## src/rtl/bist_seq_ctrl.sv

```systemverilog
// bist_seq_ctrl: SRAM built-in self-test sequencer.
// Runs the selected pattern generators one after another (lowest index first),
// muxes the active generator onto the single SRAM port and checks every read
// one cycle later against the generator's expected word.
// Optional feature macro: BIST_FAIL_LOG_EN enables the first-failure record
// (fail_pg / fail_addr / fail_data); without it those outputs are tied to 0.
module bist_seq_ctrl #(
    parameter int NUM_PG     = 4,
    parameter int MAX_ADDR   = 256,
    parameter int ADDR_WIDTH = $clog2(MAX_ADDR),
    parameter int DATA_WIDTH = 32,
    parameter int MASK_WIDTH = 4,
    parameter int CNT_WIDTH  = 16,
    localparam int PG_W      = (NUM_PG > 1) ? $clog2(NUM_PG) : 1
) (
    input  logic                             clk,
    input  logic                             rstb,
    input  logic                             start,
    input  logic [NUM_PG-1:0]                pg_sel,
    output logic [NUM_PG-1:0]                pg_en,
    output logic [NUM_PG-1:0]                pg_rst,
    input  logic [NUM_PG*ADDR_WIDTH-1:0]     pg_addr,
    input  logic [NUM_PG*DATA_WIDTH-1:0]     pg_data,
    input  logic [NUM_PG*DATA_WIDTH-1:0]     pg_check,
    input  logic [NUM_PG*MASK_WIDTH-1:0]     pg_wmask,
    input  logic [NUM_PG-1:0]                pg_we,
    input  logic [NUM_PG-1:0]                pg_re,
    input  logic [NUM_PG-1:0]                pg_done,
    output logic                             sram_ce,
    output logic                             sram_we,
    output logic [ADDR_WIDTH-1:0]            sram_addr,
    output logic [DATA_WIDTH-1:0]            sram_din,
    output logic [MASK_WIDTH-1:0]            sram_wmask,
    input  logic [DATA_WIDTH-1:0]            sram_dout,
    output logic                             busy,
    output logic                             done,
    output logic                             fail,
    output logic [CNT_WIDTH-1:0]             err_count,
    output logic [PG_W-1:0]                  fail_pg,
    output logic [ADDR_WIDTH-1:0]            fail_addr,
    output logic [DATA_WIDTH-1:0]            fail_data
);

    typedef enum logic [2:0] {S_IDLE, S_PGRST, S_RUN, S_DRAIN, S_DONE} state_t;

    state_t                  r_state, w_state_nxt;
    logic [NUM_PG-1:0]       r_sel;
    logic [PG_W-1:0]         r_cur, w_cur_nxt;
    logic                    w_start_acc;
    logic                    w_first_vld, w_next_vld;
    logic [PG_W-1:0]         w_first_idx, w_next_idx;

    logic [ADDR_WIDTH-1:0]   w_sel_addr;
    logic [DATA_WIDTH-1:0]   w_sel_data;
    logic [DATA_WIDTH-1:0]   w_sel_check;
    logic [MASK_WIDTH-1:0]   w_sel_wmask;
    logic                    w_sel_we, w_sel_re, w_sel_done;
    logic                    w_rd_issue, w_mismatch;

    logic                    r_vld_p0;
    logic [DATA_WIDTH-1:0]   r_chk_p0;
    logic                    r_fail;
    logic [CNT_WIDTH-1:0]    r_err_cnt;

    // Error counter increment that sticks at all-ones instead of wrapping.
    function automatic logic [CNT_WIDTH-1:0] f_sat_inc(input logic [CNT_WIDTH-1:0] v);
        return (&v) ? v : v + CNT_WIDTH'(1);
    endfunction

    assign w_sel_addr  = pg_addr [int'(r_cur)*ADDR_WIDTH +: ADDR_WIDTH];
    assign w_sel_data  = pg_data [int'(r_cur)*DATA_WIDTH +: DATA_WIDTH];
    assign w_sel_check = pg_check[int'(r_cur)*DATA_WIDTH +: DATA_WIDTH];
    assign w_sel_wmask = pg_wmask[int'(r_cur)*MASK_WIDTH +: MASK_WIDTH];
    assign w_sel_we    = pg_we[r_cur];
    assign w_sel_re    = pg_re[r_cur];
    assign w_sel_done  = pg_done[r_cur];

    // Priority search: lowest bit of the incoming select, next selected bit above cur.
    always_comb begin
        w_first_vld = 1'b0;
        w_first_idx = '0;
        w_next_vld  = 1'b0;
        w_next_idx  = '0;
        for (int i = NUM_PG - 1; i >= 0; i--) begin
            if (pg_sel[i]) begin
                w_first_vld = 1'b1;
                w_first_idx = PG_W'(i);
            end
            if (r_sel[i] && (i > int'(r_cur))) begin
                w_next_vld = 1'b1;
                w_next_idx = PG_W'(i);
            end
        end
    end

    // FSM state register plus latched generator mask and current index.
    always_ff @(posedge clk or negedge rstb) begin
        if (!rstb) begin
            r_state <= S_IDLE;
            r_cur   <= '0;
            r_sel   <= '0;
        end else begin
            r_state <= w_state_nxt;
            r_cur   <= w_cur_nxt;
            if (w_start_acc) r_sel <= pg_sel;
        end
    end

    // FSM next-state: start is only honoured from IDLE or DONE.
    always_comb begin
        w_state_nxt = r_state;
        w_cur_nxt   = r_cur;
        w_start_acc = 1'b0;
        case (r_state)
            S_IDLE, S_DONE: begin
                if (start) begin
                    w_start_acc = 1'b1;
                    if (w_first_vld) begin
                        w_state_nxt = S_PGRST;
                        w_cur_nxt   = w_first_idx;
                    end else begin
                        w_state_nxt = S_DONE;
                    end
                end
            end
            S_PGRST: w_state_nxt = S_RUN;
            S_RUN:   if (w_sel_done) w_state_nxt = S_DRAIN;
            S_DRAIN: begin
                if (w_next_vld) begin
                    w_state_nxt = S_PGRST;
                    w_cur_nxt   = w_next_idx;
                end else begin
                    w_state_nxt = S_DONE;
                end
            end
            default: w_state_nxt = S_IDLE;
        endcase
    end

    // FSM outputs: generator controls, SRAM port mux and status flags.
    always_comb begin
        pg_en      = '0;
        pg_rst     = '0;
        sram_ce    = 1'b0;
        sram_we    = 1'b0;
        sram_addr  = '0;
        sram_din   = '0;
        sram_wmask = '0;
        busy       = 1'b0;
        done       = 1'b0;
        case (r_state)
            S_PGRST: begin
                pg_rst[r_cur] = 1'b1;
                busy          = 1'b1;
            end
            S_RUN: begin
                pg_en[r_cur] = 1'b1;
                busy         = 1'b1;
                sram_ce      = w_sel_we | w_sel_re;
                sram_we      = w_sel_we;
                sram_addr    = w_sel_addr;
                sram_din     = w_sel_data;
                sram_wmask   = w_sel_wmask;
            end
            S_DRAIN: busy = 1'b1;
            S_DONE:  done = 1'b1;
            default: ;
        endcase
    end

    // A cycle with both strobes set is a generator fault: it goes out as a write, never compared.
    assign w_rd_issue = (r_state == S_RUN) && w_sel_re && !w_sel_we;

    // ---- stage p0: read issued, expected word registered alongside it ----
    // Read-valid control bit.
    always_ff @(posedge clk or negedge rstb) begin
        if (!rstb) r_vld_p0 <= 1'b0;
        else       r_vld_p0 <= w_rd_issue;
    end

    // Expected-word pipeline copy; qualified by r_vld_p0 so it needs no reset.
    always_ff @(posedge clk) begin
        r_chk_p0 <= w_sel_check;
    end

    // ---- stage p1: sram_dout valid, compared against the registered check ----
    assign w_mismatch = r_vld_p0 && (sram_dout != r_chk_p0);

    // Sticky fail flag and saturating error counter, cleared on an accepted start.
    always_ff @(posedge clk or negedge rstb) begin
        if (!rstb) begin
            r_fail    <= 1'b0;
            r_err_cnt <= '0;
        end else if (w_start_acc) begin
            r_fail    <= 1'b0;
            r_err_cnt <= '0;
        end else if (w_mismatch) begin
            r_fail    <= 1'b1;
            r_err_cnt <= f_sat_inc(r_err_cnt);
        end
    end

    assign fail      = r_fail;
    assign err_count = r_err_cnt;

`ifdef BIST_FAIL_LOG_EN
    logic [ADDR_WIDTH-1:0] r_addr_p0;
    logic [PG_W-1:0]       r_pg_p0;
    logic [PG_W-1:0]       r_fail_pg;
    logic [ADDR_WIDTH-1:0] r_fail_addr;
    logic [DATA_WIDTH-1:0] r_fail_data;

    // Address and generator index travel with the expected word.
    always_ff @(posedge clk) begin
        r_addr_p0 <= w_sel_addr;
        r_pg_p0   <= r_cur;
    end

    // First mismatch since start is recorded; r_fail still low marks it as the first.
    always_ff @(posedge clk or negedge rstb) begin
        if (!rstb) begin
            r_fail_pg   <= '0;
            r_fail_addr <= '0;
            r_fail_data <= '0;
        end else if (w_start_acc) begin
            r_fail_pg   <= '0;
            r_fail_addr <= '0;
            r_fail_data <= '0;
        end else if (w_mismatch && !r_fail) begin
            r_fail_pg   <= r_pg_p0;
            r_fail_addr <= r_addr_p0;
            r_fail_data <= sram_dout;
        end
    end

    assign fail_pg   = r_fail_pg;
    assign fail_addr = r_fail_addr;
    assign fail_data = r_fail_data;
`else
    assign fail_pg   = '0;
    assign fail_addr = '0;
    assign fail_data = '0;
`endif

endmodule

```

## config.mk

```make
export PLATFORM = asap7
export DESIGN_NAME = bist_seq_ctrl
export DESIGN_NICKNAME = d
export VERILOG_FILES = /design/src/rtl/bist_seq_ctrl.sv
export SDC_FILE = /design/constraint.sdc
export NUM_CORES = 1
export LEC_CHECK = 0
export BUFFER_PORTS_ARGS = -buffer_cell BUFx3_ASAP7_75t_R
export CORE_ASPECT_RATIO = 1.25
export CORE_MARGIN = 0.5
export CORE_UTILIZATION = 30
export CORNER = TC
export CTS_BUF_LIST = BUFx4_ASAP7_75t_R BUFx8_ASAP7_75t_R BUFx16f_ASAP7_75t_R
export CTS_CLUSTER_DIAMETER = 25
export DETAILED_ROUTE_END_ITERATION = 7
export GPL_ROUTABILITY_DRIVEN = 0
export MAX_ROUTING_LAYER = M5
export SETUP_SLACK_MARGIN = 5.0
export SLEW_MARGIN = 20
export SYNTH_ARGS = -nofsm -noshare
export SYNTH_HDL_FRONTEND = slang
export SYNTH_SLANG_ARGS = --single-unit
```

## constraint.sdc

```tcl
# times in ps, capacitances in fF
create_clock -name clk -period 480 [get_ports clk]
set_input_delay 72 -clock clk [delete_from_list [all_inputs] [get_ports clk]]
set_output_delay 72 -clock clk [all_outputs]
set_load 5 [all_outputs]
```

==> metrics.cfg, run 1 <==
[min_path]
hp-class=primary input to asynchronous set/reset pin

[layout]
syn_to_final_growth_pct=43.7
drive_above_1_share_pct=67.0
nets=1606
n_antenna_cell=0
multi_input_area_um2=62.7
fin_area_um2=131
fillers=1708
seq_area_um2=19.2

[outcome]
violations=negative setup slack
status=complete, but fails checks

[floorplan]
initial_core_util_pct=30.6
die_y_um=20.5
fp.coreArea_um2=297
rows=71
io-pin-count=470
die_x_um=16.6
dieArea_um2=339

[clock_network]
htree_num_levels=3
cts_buffers=9
cts_sinks=58
hold_buffers=0
root_buffer=BUFx4
clk_pin_slew_ps=22
clockBufferDepth=2
clock_latency_ps=63
cts_tree=done

[placed_design]
dp_hpwl_mm=2.51
placed_area_um2=129
dpl_worst_slack_ps=108
io_buffers=427

[critical_path]
cp_max_fo=121
arrival_ps=413
crit_type=register to primary output
crit_required_ps=408
critPathLaunchType=register
worstSetupEndpointType=primary output

[synth]
seq_area_frac_synth_pct=21.1
synth_comb_area_leader=simple AND/OR/NAND/NOR gates
netlist_instances=841
ys.flop_type=DFFHQNx1
synth_fa_ha_area_share_pct=0
synth_compound_area_share_pct=30.5
synth-seq-cells=58
async_flop_share_pct=44.8
synth-xor-area-share_pct=5.64
syn_avg_cell_area_um2=0.108
synth_top_cells_by_area=AO21x1 (16%), AND2x2 (16%), DFFASRHQNx1 (11%), DFFHQNx1 (10%), BUFx2 (8.4%)
netlist_area_um2=91.0
yosys-top-cells-count=AO21x1 (171), AND2x2 (162), BUFx2 (105), OR2x2 (85), OA211x2 (51)
yosysTopAreaCellShare_pct=16.4
synth.most_common_cell=AO21x1
synth_top_area_cell=AO21x1
ys_types=36
ys_warn_count=1
yosys.area_share.simple_pct=32.6

[grt]
grt_use_m4_pct=4.70
gr-total-overflow=0
grt_max_degree=122
use_m3_pct=20.0
grt_pass1_vias=8838
grt_pass1_wl_mm=4.49
grt-busiest-layer=M2
grt.total_usage_pct=13.6
grt.m2_usage_pct=20.3

[timing]
fin_hold_ws_ps=13.3
tightest_slew_ps=227
slew_viol_final=0
max-slew-margin-rel_pct=29.0
finalSetupViolations=10
final.period_utilization_pct=101
period_minus_slack_ps=485
max_freq_mhz=2060
tns_ps=-21.3
hold_viol=0
skew_ps=5.04
setup_ws_ps=-5.15

[route]
wl_mm=3.04
drc=0
m2Wirelength_mm=1.02
viasPerCell=6.45
wl_m3_mm=1.33
vias=9014
drt-pass1-iter-count=4
detail_route.wl_per_cell_um=2.17
drt.antenna.violating_nets=0
first_iter_violations=149
routed-wl-m4_um=342

[pwr]
peakVddDrop_uv=4070
leakagePower_nw=123
power_density_mw_per_mm2=10900

[run]
drv_cap=0

==> power breakdown <==
part | internal, mW | total, mW | leakage (nW) | switching, mW
clock network | 0.0544 | 0.109 | 2.01 | 0.0549
logic | 0.581 | 1.06 | 110 | 0.480
registers | 0.223 | 0.257 | 11.3 | 0.0338
==> what timing repair did <==
| action | in CTS | in global routing |
|---|---|---|
| setup buffers | 0 | 0 |
| resized for setup | 0 | 1 |
| setup endpoints to repair | 0 | 21 |
==> critical path, stage by stage, from the launching register on <==
cell         delay [ps]
DFFASRHQNx1          79
BUFx10               42
AND2x2               60
AO21x1               23
OR2x2                22
OA211x2              36
BUFx3                26
==> layout make-up <==
| cell class | count | share of cell area (%) |
|---|---|---|
| clock buffer | 11 | 1.03 |
| clock inverter | 5 | 0.245 |
| inverter | 33 | 1.15 |
| multi-input combinational | 643 | 47.9 |
| sequential | 58 | 14.7 |
| tap | 142 | 3.16 |
| tie | 68 | 2.27 |
| timing repair buffer | 438 | 29.6 |
==> flip-flops by register name, indices dropped and copies added (netlist names) <==
signal,cells
r_chk_p0,32
err_count,16
r_sel,3
r_state,3
r_cur,2
fail,1
r_vld_p0,1
==> path summary, 6_finish.rpt <==
kind,startpoint,to,slack [ps],cells after the start
max,r_cur[0],sram_din[22],-5,6
min reg2reg,fail,fail,58,1
min,rstb,err_count[9],13,1
max in group asynchronous,rstb,r_cur[0],439,1
max reg2reg,err_count[0],err_count[12],139,6
min in group clk,pg_sel[1],r_sel[1],34,2
==> per-stage QoR <==
stage	util (%)	power (mW)	cells
final	44.0	1.43	1398
after global routing	44.0	1.49	1398
after CTS	44.0	1.43	1398
after detailed placement	43.5	1.32	1382
after global placement	43.5	1.32	1382
after floorplan	-	1.13	907
==> routing by layer <==
layer	up-vias	part of all wire, %
M1	3568	-
M7	-	0
M2	4465	33
M6	0	0
M5	0	12
M4	268	11
M3	713	44
==> cells by family (layout without fill, tap and decap cells) <==
| kind of cell | after synthesis | in the layout |
|---|---|---|
| compound gates | 282 | 282 |
| xor+xnor | 32 | 32 |
| buf+inv | 138 | 487 |
| flops | 58 | 58 |
| other cells | 2 | 68 |
| simple gates | 329 | 329 |
==> layout by cell type (no fill, tap or decap), types with 31 or more instances in the layout <==
cell and instances:
AND2x2 161, AO21x1 171, BUFx3 434, DFFHQNx1 32
INVx1 31, OA211x2 51, OA21x2 44, OR2x2 85
TIELOx1 42, XOR2x2 32
(Power assumes the default switching activity.)
==> run 2, diff against run 1 <==
BUFFER_PORTS_ARGS = unset   (was -buffer_cell BUFx3_ASAP7_75t_R)
DONT_BUFFER_PORTS = 1   (was unset)
==> run 2 against run 1 <==
Compared with the run above:
- the run now ends clean
- sequential share of layout area is 5.9 points higher
- cell area is 29% lower
- critical path depth is 1 higher
- combinational power is 14% lower
- critical path type unchanged
- largest cell class unchanged
- critical endpoint is now sram_ce
==> metrics.cfg, run 2 (synthesized netlist as in run 1, its figures left out) <==
[outcome]
status=completed

[layout]
largest_reg_flops=32  ; unchanged
layout_common_cells=AO21x1 (171), AND2x2 (162), OR2x2 (85)
final_common_cell=AO21x1
n_antenna_cell=0  ; unchanged
nets=1179  ; -27%
drive_above_1_share_pct=50.1  ; -17 points
largest_register=r_chk_p0
syn_to_final_growth_pct=2.45

[pwr]
switching_share_pct=41.7  ; +1.9 points
peakVddDrop_uv=3430  ; -16%
power_frac_clock_pct=8.5  ; +0.8 points
power_density_mw_per_mm2=13800  ; +26%
switchingPower_uw=535  ; -5.8%
pwr-share-comb_pct=71.4  ; -2.9 points
total_power_mw=1.28  ; -10%
p_int_uw=748  ; -13%
sequentialPowerShare_pct=20.1  ; +2.1 points
leakagePower_nw=73.5  ; -40%

[grt]
grt_pass1_vias=7107  ; -20%
grt-busiest-layer=M2
grt_pass1_wl_mm=3.68  ; -18%
grt_max_degree=100  ; -18%
grt.m2_usage_pct=17.1  ; -3.2 points
use_m3_pct=16.4  ; -3.7 points
gr-total-overflow=0  ; unchanged
grt_use_m4_pct=3.86  ; -0.84 points
grt.total_usage_pct=11.2  ; -2.3 points

[clock_network]
htree_num_levels=3  ; unchanged
cts_buffers=9  ; unchanged
cts_tree=done
cts_sinks=58  ; unchanged
clock_latency_ps=63  ; about the same
clk_pin_slew_ps=22  ; about the same
postCtsSetupBuffers=0  ; unchanged
root_buffer=BUFx4
clockBufferDepth=2  ; unchanged

[floorplan]
rows=71  ; unchanged
dieArea_um2=339  ; unchanged
fp.coreArea_um2=297  ; unchanged
die_x_um=16.6  ; unchanged
die_y_um=20.5  ; unchanged
io-pin-count=470  ; unchanged
initial_core_util_pct=30.6  ; unchanged

[min_path]
hp-class=primary input to register
holdPathStages=1
hold_path_end=r_sel[3]
hp-start=pg_sel[3]

[timing]
max_freq_mhz=2170  ; +5.4%
finalSetupViolations=0  ; -10
skew_ps=4.91  ; -0.128 ps
final.period_utilization_pct=95.9  ; -5.2 points
tns_ps=0  ; +21.3 ps
rsz0062_at_grt=false
tightest_slew_ps=209  ; -18.1 ps
slew_viol_final=0  ; unchanged
max-slew-margin-rel_pct=34.7  ; +5.6 points
period_minus_slack_ps=460  ; -24.9 ps
hold_viol=0  ; unchanged

[critical_path]
crit_type=register to primary output
crit_required_ps=408  ; about the same
reg2reg_to=r_chk_p0[23]
arrival_ps=388  ; -25 ps
reg2reg_slack_ps=133  ; -6 ps
cp_max_fo=67  ; -45%
rr_worst_depth=6  ; unchanged
rr_startpoint=r_cur[0]
worstSetupEndpointType=primary output
critPathLaunchType=register

[route]
drt.antenna.violating_nets=0  ; unchanged
routed-wl-m4_um=348  ; +1.8%
vias=7155  ; -21%
viasPerCell=7.37  ; +14%
drt-pass1-iter-count=4  ; unchanged
wl_m3_mm=1.12  ; -16%
detail_route.wl_per_cell_um=2.64  ; +21%
m2Wirelength_um=813  ; -20%
wl_mm=2.56  ; -16%
first_iter_violations=180  ; +21%
drc=0  ; unchanged

[placed_design]
io_buffers=0  ; -100%
dp_hpwl_mm=2.11  ; -16%

[run]
drv_cap=0  ; unchanged

[run 2: what timing repair did]
action                                 in CTS  in global routing
endpoints found under the hold margin      26                  0
resized for setup                           0                  0
hold buffers                                1                  0
[run 2: power by group through the flow]
stage	sequential [mW]	combinational, mW	clock (mW)
floorplan	0.256	0.876	0
finish	0.258	0.916	0.109
CTS	0.259	0.917	0.111
global route	0.262	0.957	0.116
detailed placement	0.264	0.915	0
global placement	0.264	0.913	0
[run 2: cell type report]
class	count	area [um2]
fillers	1440	204
multi-input cells	643	62.7
clock buffers	13	1.47
flip-flops and latches	58	19.2
well taps	142	4.14
inverters	33	1.50
clock inverters	3	0.204
repair buffers	11	1.12
tie cells	68	2.97
[run 2: how the worst max path moves through the flow]
stage / start / end
after global placement: r_cur[0] / sram_ce
after CTS: r_cur[0] / sram_ce
after global routing: r_cur[0] / sram_ce
after floorplan: r_cur[0] / sram_din[0]
after detailed placement: r_cur[0] / sram_ce
final: r_cur[0] / sram_ce
[run 2: per-stage QoR]
| stage | std cells | util, % | hold slack, ps | worst slack (ps) | cell area (um2) |
|---|---|---|---|---|---|
| after floorplan | 907 | - | 50.8 | 158 | 93.9 |
| after global placement | 954 | 30.8 | 51.3 | 92.6 | 91.5 |
| after detailed placement | 954 | 30.8 | 51.3 | 92.1 | 91.5 |
| after CTS | 971 | 31.4 | 10.4 | 19.7 | 93.3 |
| after global routing | 971 | 31.4 | 8.08 | 5.76 | 93.3 |
| final | 971 | 31.4 | 13.3 | 19.7 | 93.3 |
[run 2: metal layers]
metal | up-vias | share of wire [%]
M2 | 3454 | 32
M7 | - | 0
M6 | 0 | 0
M5 | 0 | 11
M3 | 711 | 44
M1 | 2714 | -
M4 | 276 | 14
[run 2: critical path, cell delays in order (launching register included)]
cell and delay, ps:
DFFASRHQNx1 79, BUFx3 70, AND2x2 47, AO21x1 22
OR2x2 22, OA21x2 20, AND2x2 22, OR2x2 33
==> run 3, diff against run 2 <==
CORE_UTILIZATION = 28   (was 30)
RECOVER_POWER = 100   (was unset)
==> run 3 against run 2 <==
Compared with the run above:
- sequential power about the same
- clock skew increased by 0.21 ps
- cell area increased by 0.22%
- non-clock buffer count increased by 1
- maximum frequency decreased by 3.2%
- clock power about the same
- critical path depth decreased by 2
- count of clock-buffer cells in the layout decreased by 1
- setup slack got worse by 15 ps
- combinational power about the same
- first-iteration DRC count decreased by 24%
- critical path type unchanged
- largest power group unchanged
==> metrics.cfg, run 3 (synthesized netlist as in run 1, its figures left out) <==
[critical_path]
worstSetupEndpointType=primary output
crit_required_ps=408  ; about the same
critPathLaunchType=register
arrival_ps=403  ; +15 ps
crit_slowest_cell=DFFASRHQNx1
cp_slowest_stage_delay_ps=76  ; -3 ps
crit_type=register to primary output
path_cells=BUFx10 > AND2x2 > AO21x1 > OR2x2 > OA211x2
cp_max_fo=125  ; +87%

[layout]
final_common_cell=AO21x1
fillers=1497  ; +4.0%
syn_to_final_growth_pct=2.67
multi_input_area_um2=62.6  ; about the same
n_antenna_cell=0  ; unchanged
nets=1180  ; +0.085%
largest_reg_flops=32  ; unchanged
seq_area_um2=19.2  ; unchanged
layout_common_cells=AO21x1 (171), AND2x2 (162), OR2x2 (85)
drive_above_1_share_pct=49.8  ; -0.30 points
largest_register=r_chk_p0
utilization_pct=29.2  ; -2.2 points

[route]
drt.antenna.violating_nets=0  ; unchanged
wl_mm=2.57  ; +0.23%
drt-pass1-iter-count=4  ; unchanged
wl_m3_mm=1.15  ; +3.0%
viasPerCell=7.39  ; +0.27%
first_iter_violations=136  ; -24%
routed-wl-m4_um=304  ; -13%
detail_route.wl_per_cell_um=2.63  ; -0.48%
vias=7226  ; +0.99%
m2Wirelength_um=886  ; +9.0%
drc=0  ; unchanged

[timing]
period_minus_slack_ps=475  ; +15.0 ps
max_freq_mhz=2100  ; -3.2%
skew_ps=5.11  ; +0.205 ps
tns_ps=0  ; unchanged
finalSetupViolations=0  ; unchanged
hold_viol=0  ; unchanged
tightest_slew_ps=222  ; +13.0 ps
final.period_utilization_pct=99.0  ; +3.1 points
slew_viol_final=0  ; unchanged
rsz0062_at_grt=false
max-slew-margin-rel_pct=30.6  ; -4.1 points

[grt]
grt_max_degree=126  ; +26%
grt_pass1_vias=7205  ; +1.4%
grt.total_usage_pct=10.5  ; -0.70 points
grt_pass1_wl_mm=3.74  ; +1.7%
gr-total-overflow=0  ; unchanged

[clock_network]
htree_num_levels=3  ; unchanged
clock_latency_ps=64  ; about the same
clockBufferDepth=2  ; unchanged
clk_pin_slew_ps=21  ; about the same
cts_buffers=9  ; unchanged
cts_tree=done
cts_sinks=58  ; unchanged
root_buffer=BUFx4

[floorplan]
fp.coreArea_um2=320  ; +7.9%
rows=74  ; +4.2%
dieArea_um2=362  ; +6.8%
die_x_um=17.1  ; +3.3%
die_y_um=21.2  ; +3.3%
initial_core_util_pct=28.4  ; -2.2 points
io-pin-count=470  ; unchanged

[placed_design]
dp_hpwl_mm=2.10  ; -0.38%
io_buffers=0  ; unchanged

[min_path]
hp-class=primary input to register

[run]
drv_cap=0  ; unchanged

[pwr]
power_density_mw_per_mm2=13700  ; -0.19%
peakVddDrop_uv=3760  ; +9.7%
leakagePower_nw=73.3  ; -0.18%

[outcome]
status=completed

==> run 3: cell type report <==
class / instances / share of cell area [%]
multi-input cells: 643 / 67.0
flip-flops and latches: 58 / 20.5
well taps: 148 / 4.62
tie cells: 68 / 3.18
inverters: 33 / 1.61
clock buffers: 12 / 1.47
repair buffers: 12 / 1.28
clock inverters: 4 / 0.328
==> run 3: path summary, 6_finish.rpt <==
kind                                      to  slack, ps  startpoint  cells after the start
worst max-delay path            sram_din[26]          5    r_cur[0]                      5
worst min-delay path                r_sel[3]         12   pg_sel[3]                      1
worst max register to register  r_chk_p0[20]         80    r_cur[0]                      6
worst min register to register          fail         58        fail                      1
max in group asynchronous       err_count[0]        426        rstb                      1
min in group asynchronous       err_count[7]         24        rstb                      1
==> run 3: report_power, final <==
part | switching, mW | leakage (nW) | internal, mW
registers | 0.0349 | 11.3 | 0.223
logic | 0.448 | 60.1 | 0.467
clock network | 0.0557 | 2.00 | 0.0544
total | 0.539 | 73.3 | 0.745
==> run 3: stage by stage <==
stage	hold slack, ps	power, mW	instance area, um2	worst slack, ps	std cells
global placement	51.3	1.18	91.8	123	961
floorplan	50.8	1.13	93.9	158	907
finish	11.7	1.28	93.5	4.70	978
CTS	8.58	1.29	93.6	46.2	978
global route	7.34	1.33	93.5	6.13	978
detailed placement	51.3	1.18	91.8	119	961
==> run 3: critical path: cells and delay by family, from the launching register on <==
family                 cells  cell delay (ps)
AOI/OAI and AO/OA          2               69
buffers and inverters      1               46
DFF                        1               76
and+or+nand+nor            2               82
==> run 3: per-layer routing <==
metal  share of wire, %  up-vias  track usage (%)
M4                   12      254             3.02
M6                    0        0                -
M2                   34     3525             16.8
M7                    0        -                -
M3                   45      731             15.5
M5                  8.9        0             4.58
M1                    -     2716                -
==> run 3: repair_timing <==
item | 4_1_cts | 5_1_grt
hold endpoints to repair | 26 | 0
hold buffers | 1 | 0
resized for setup | 0 | 0
setup buffers | 0 | 0
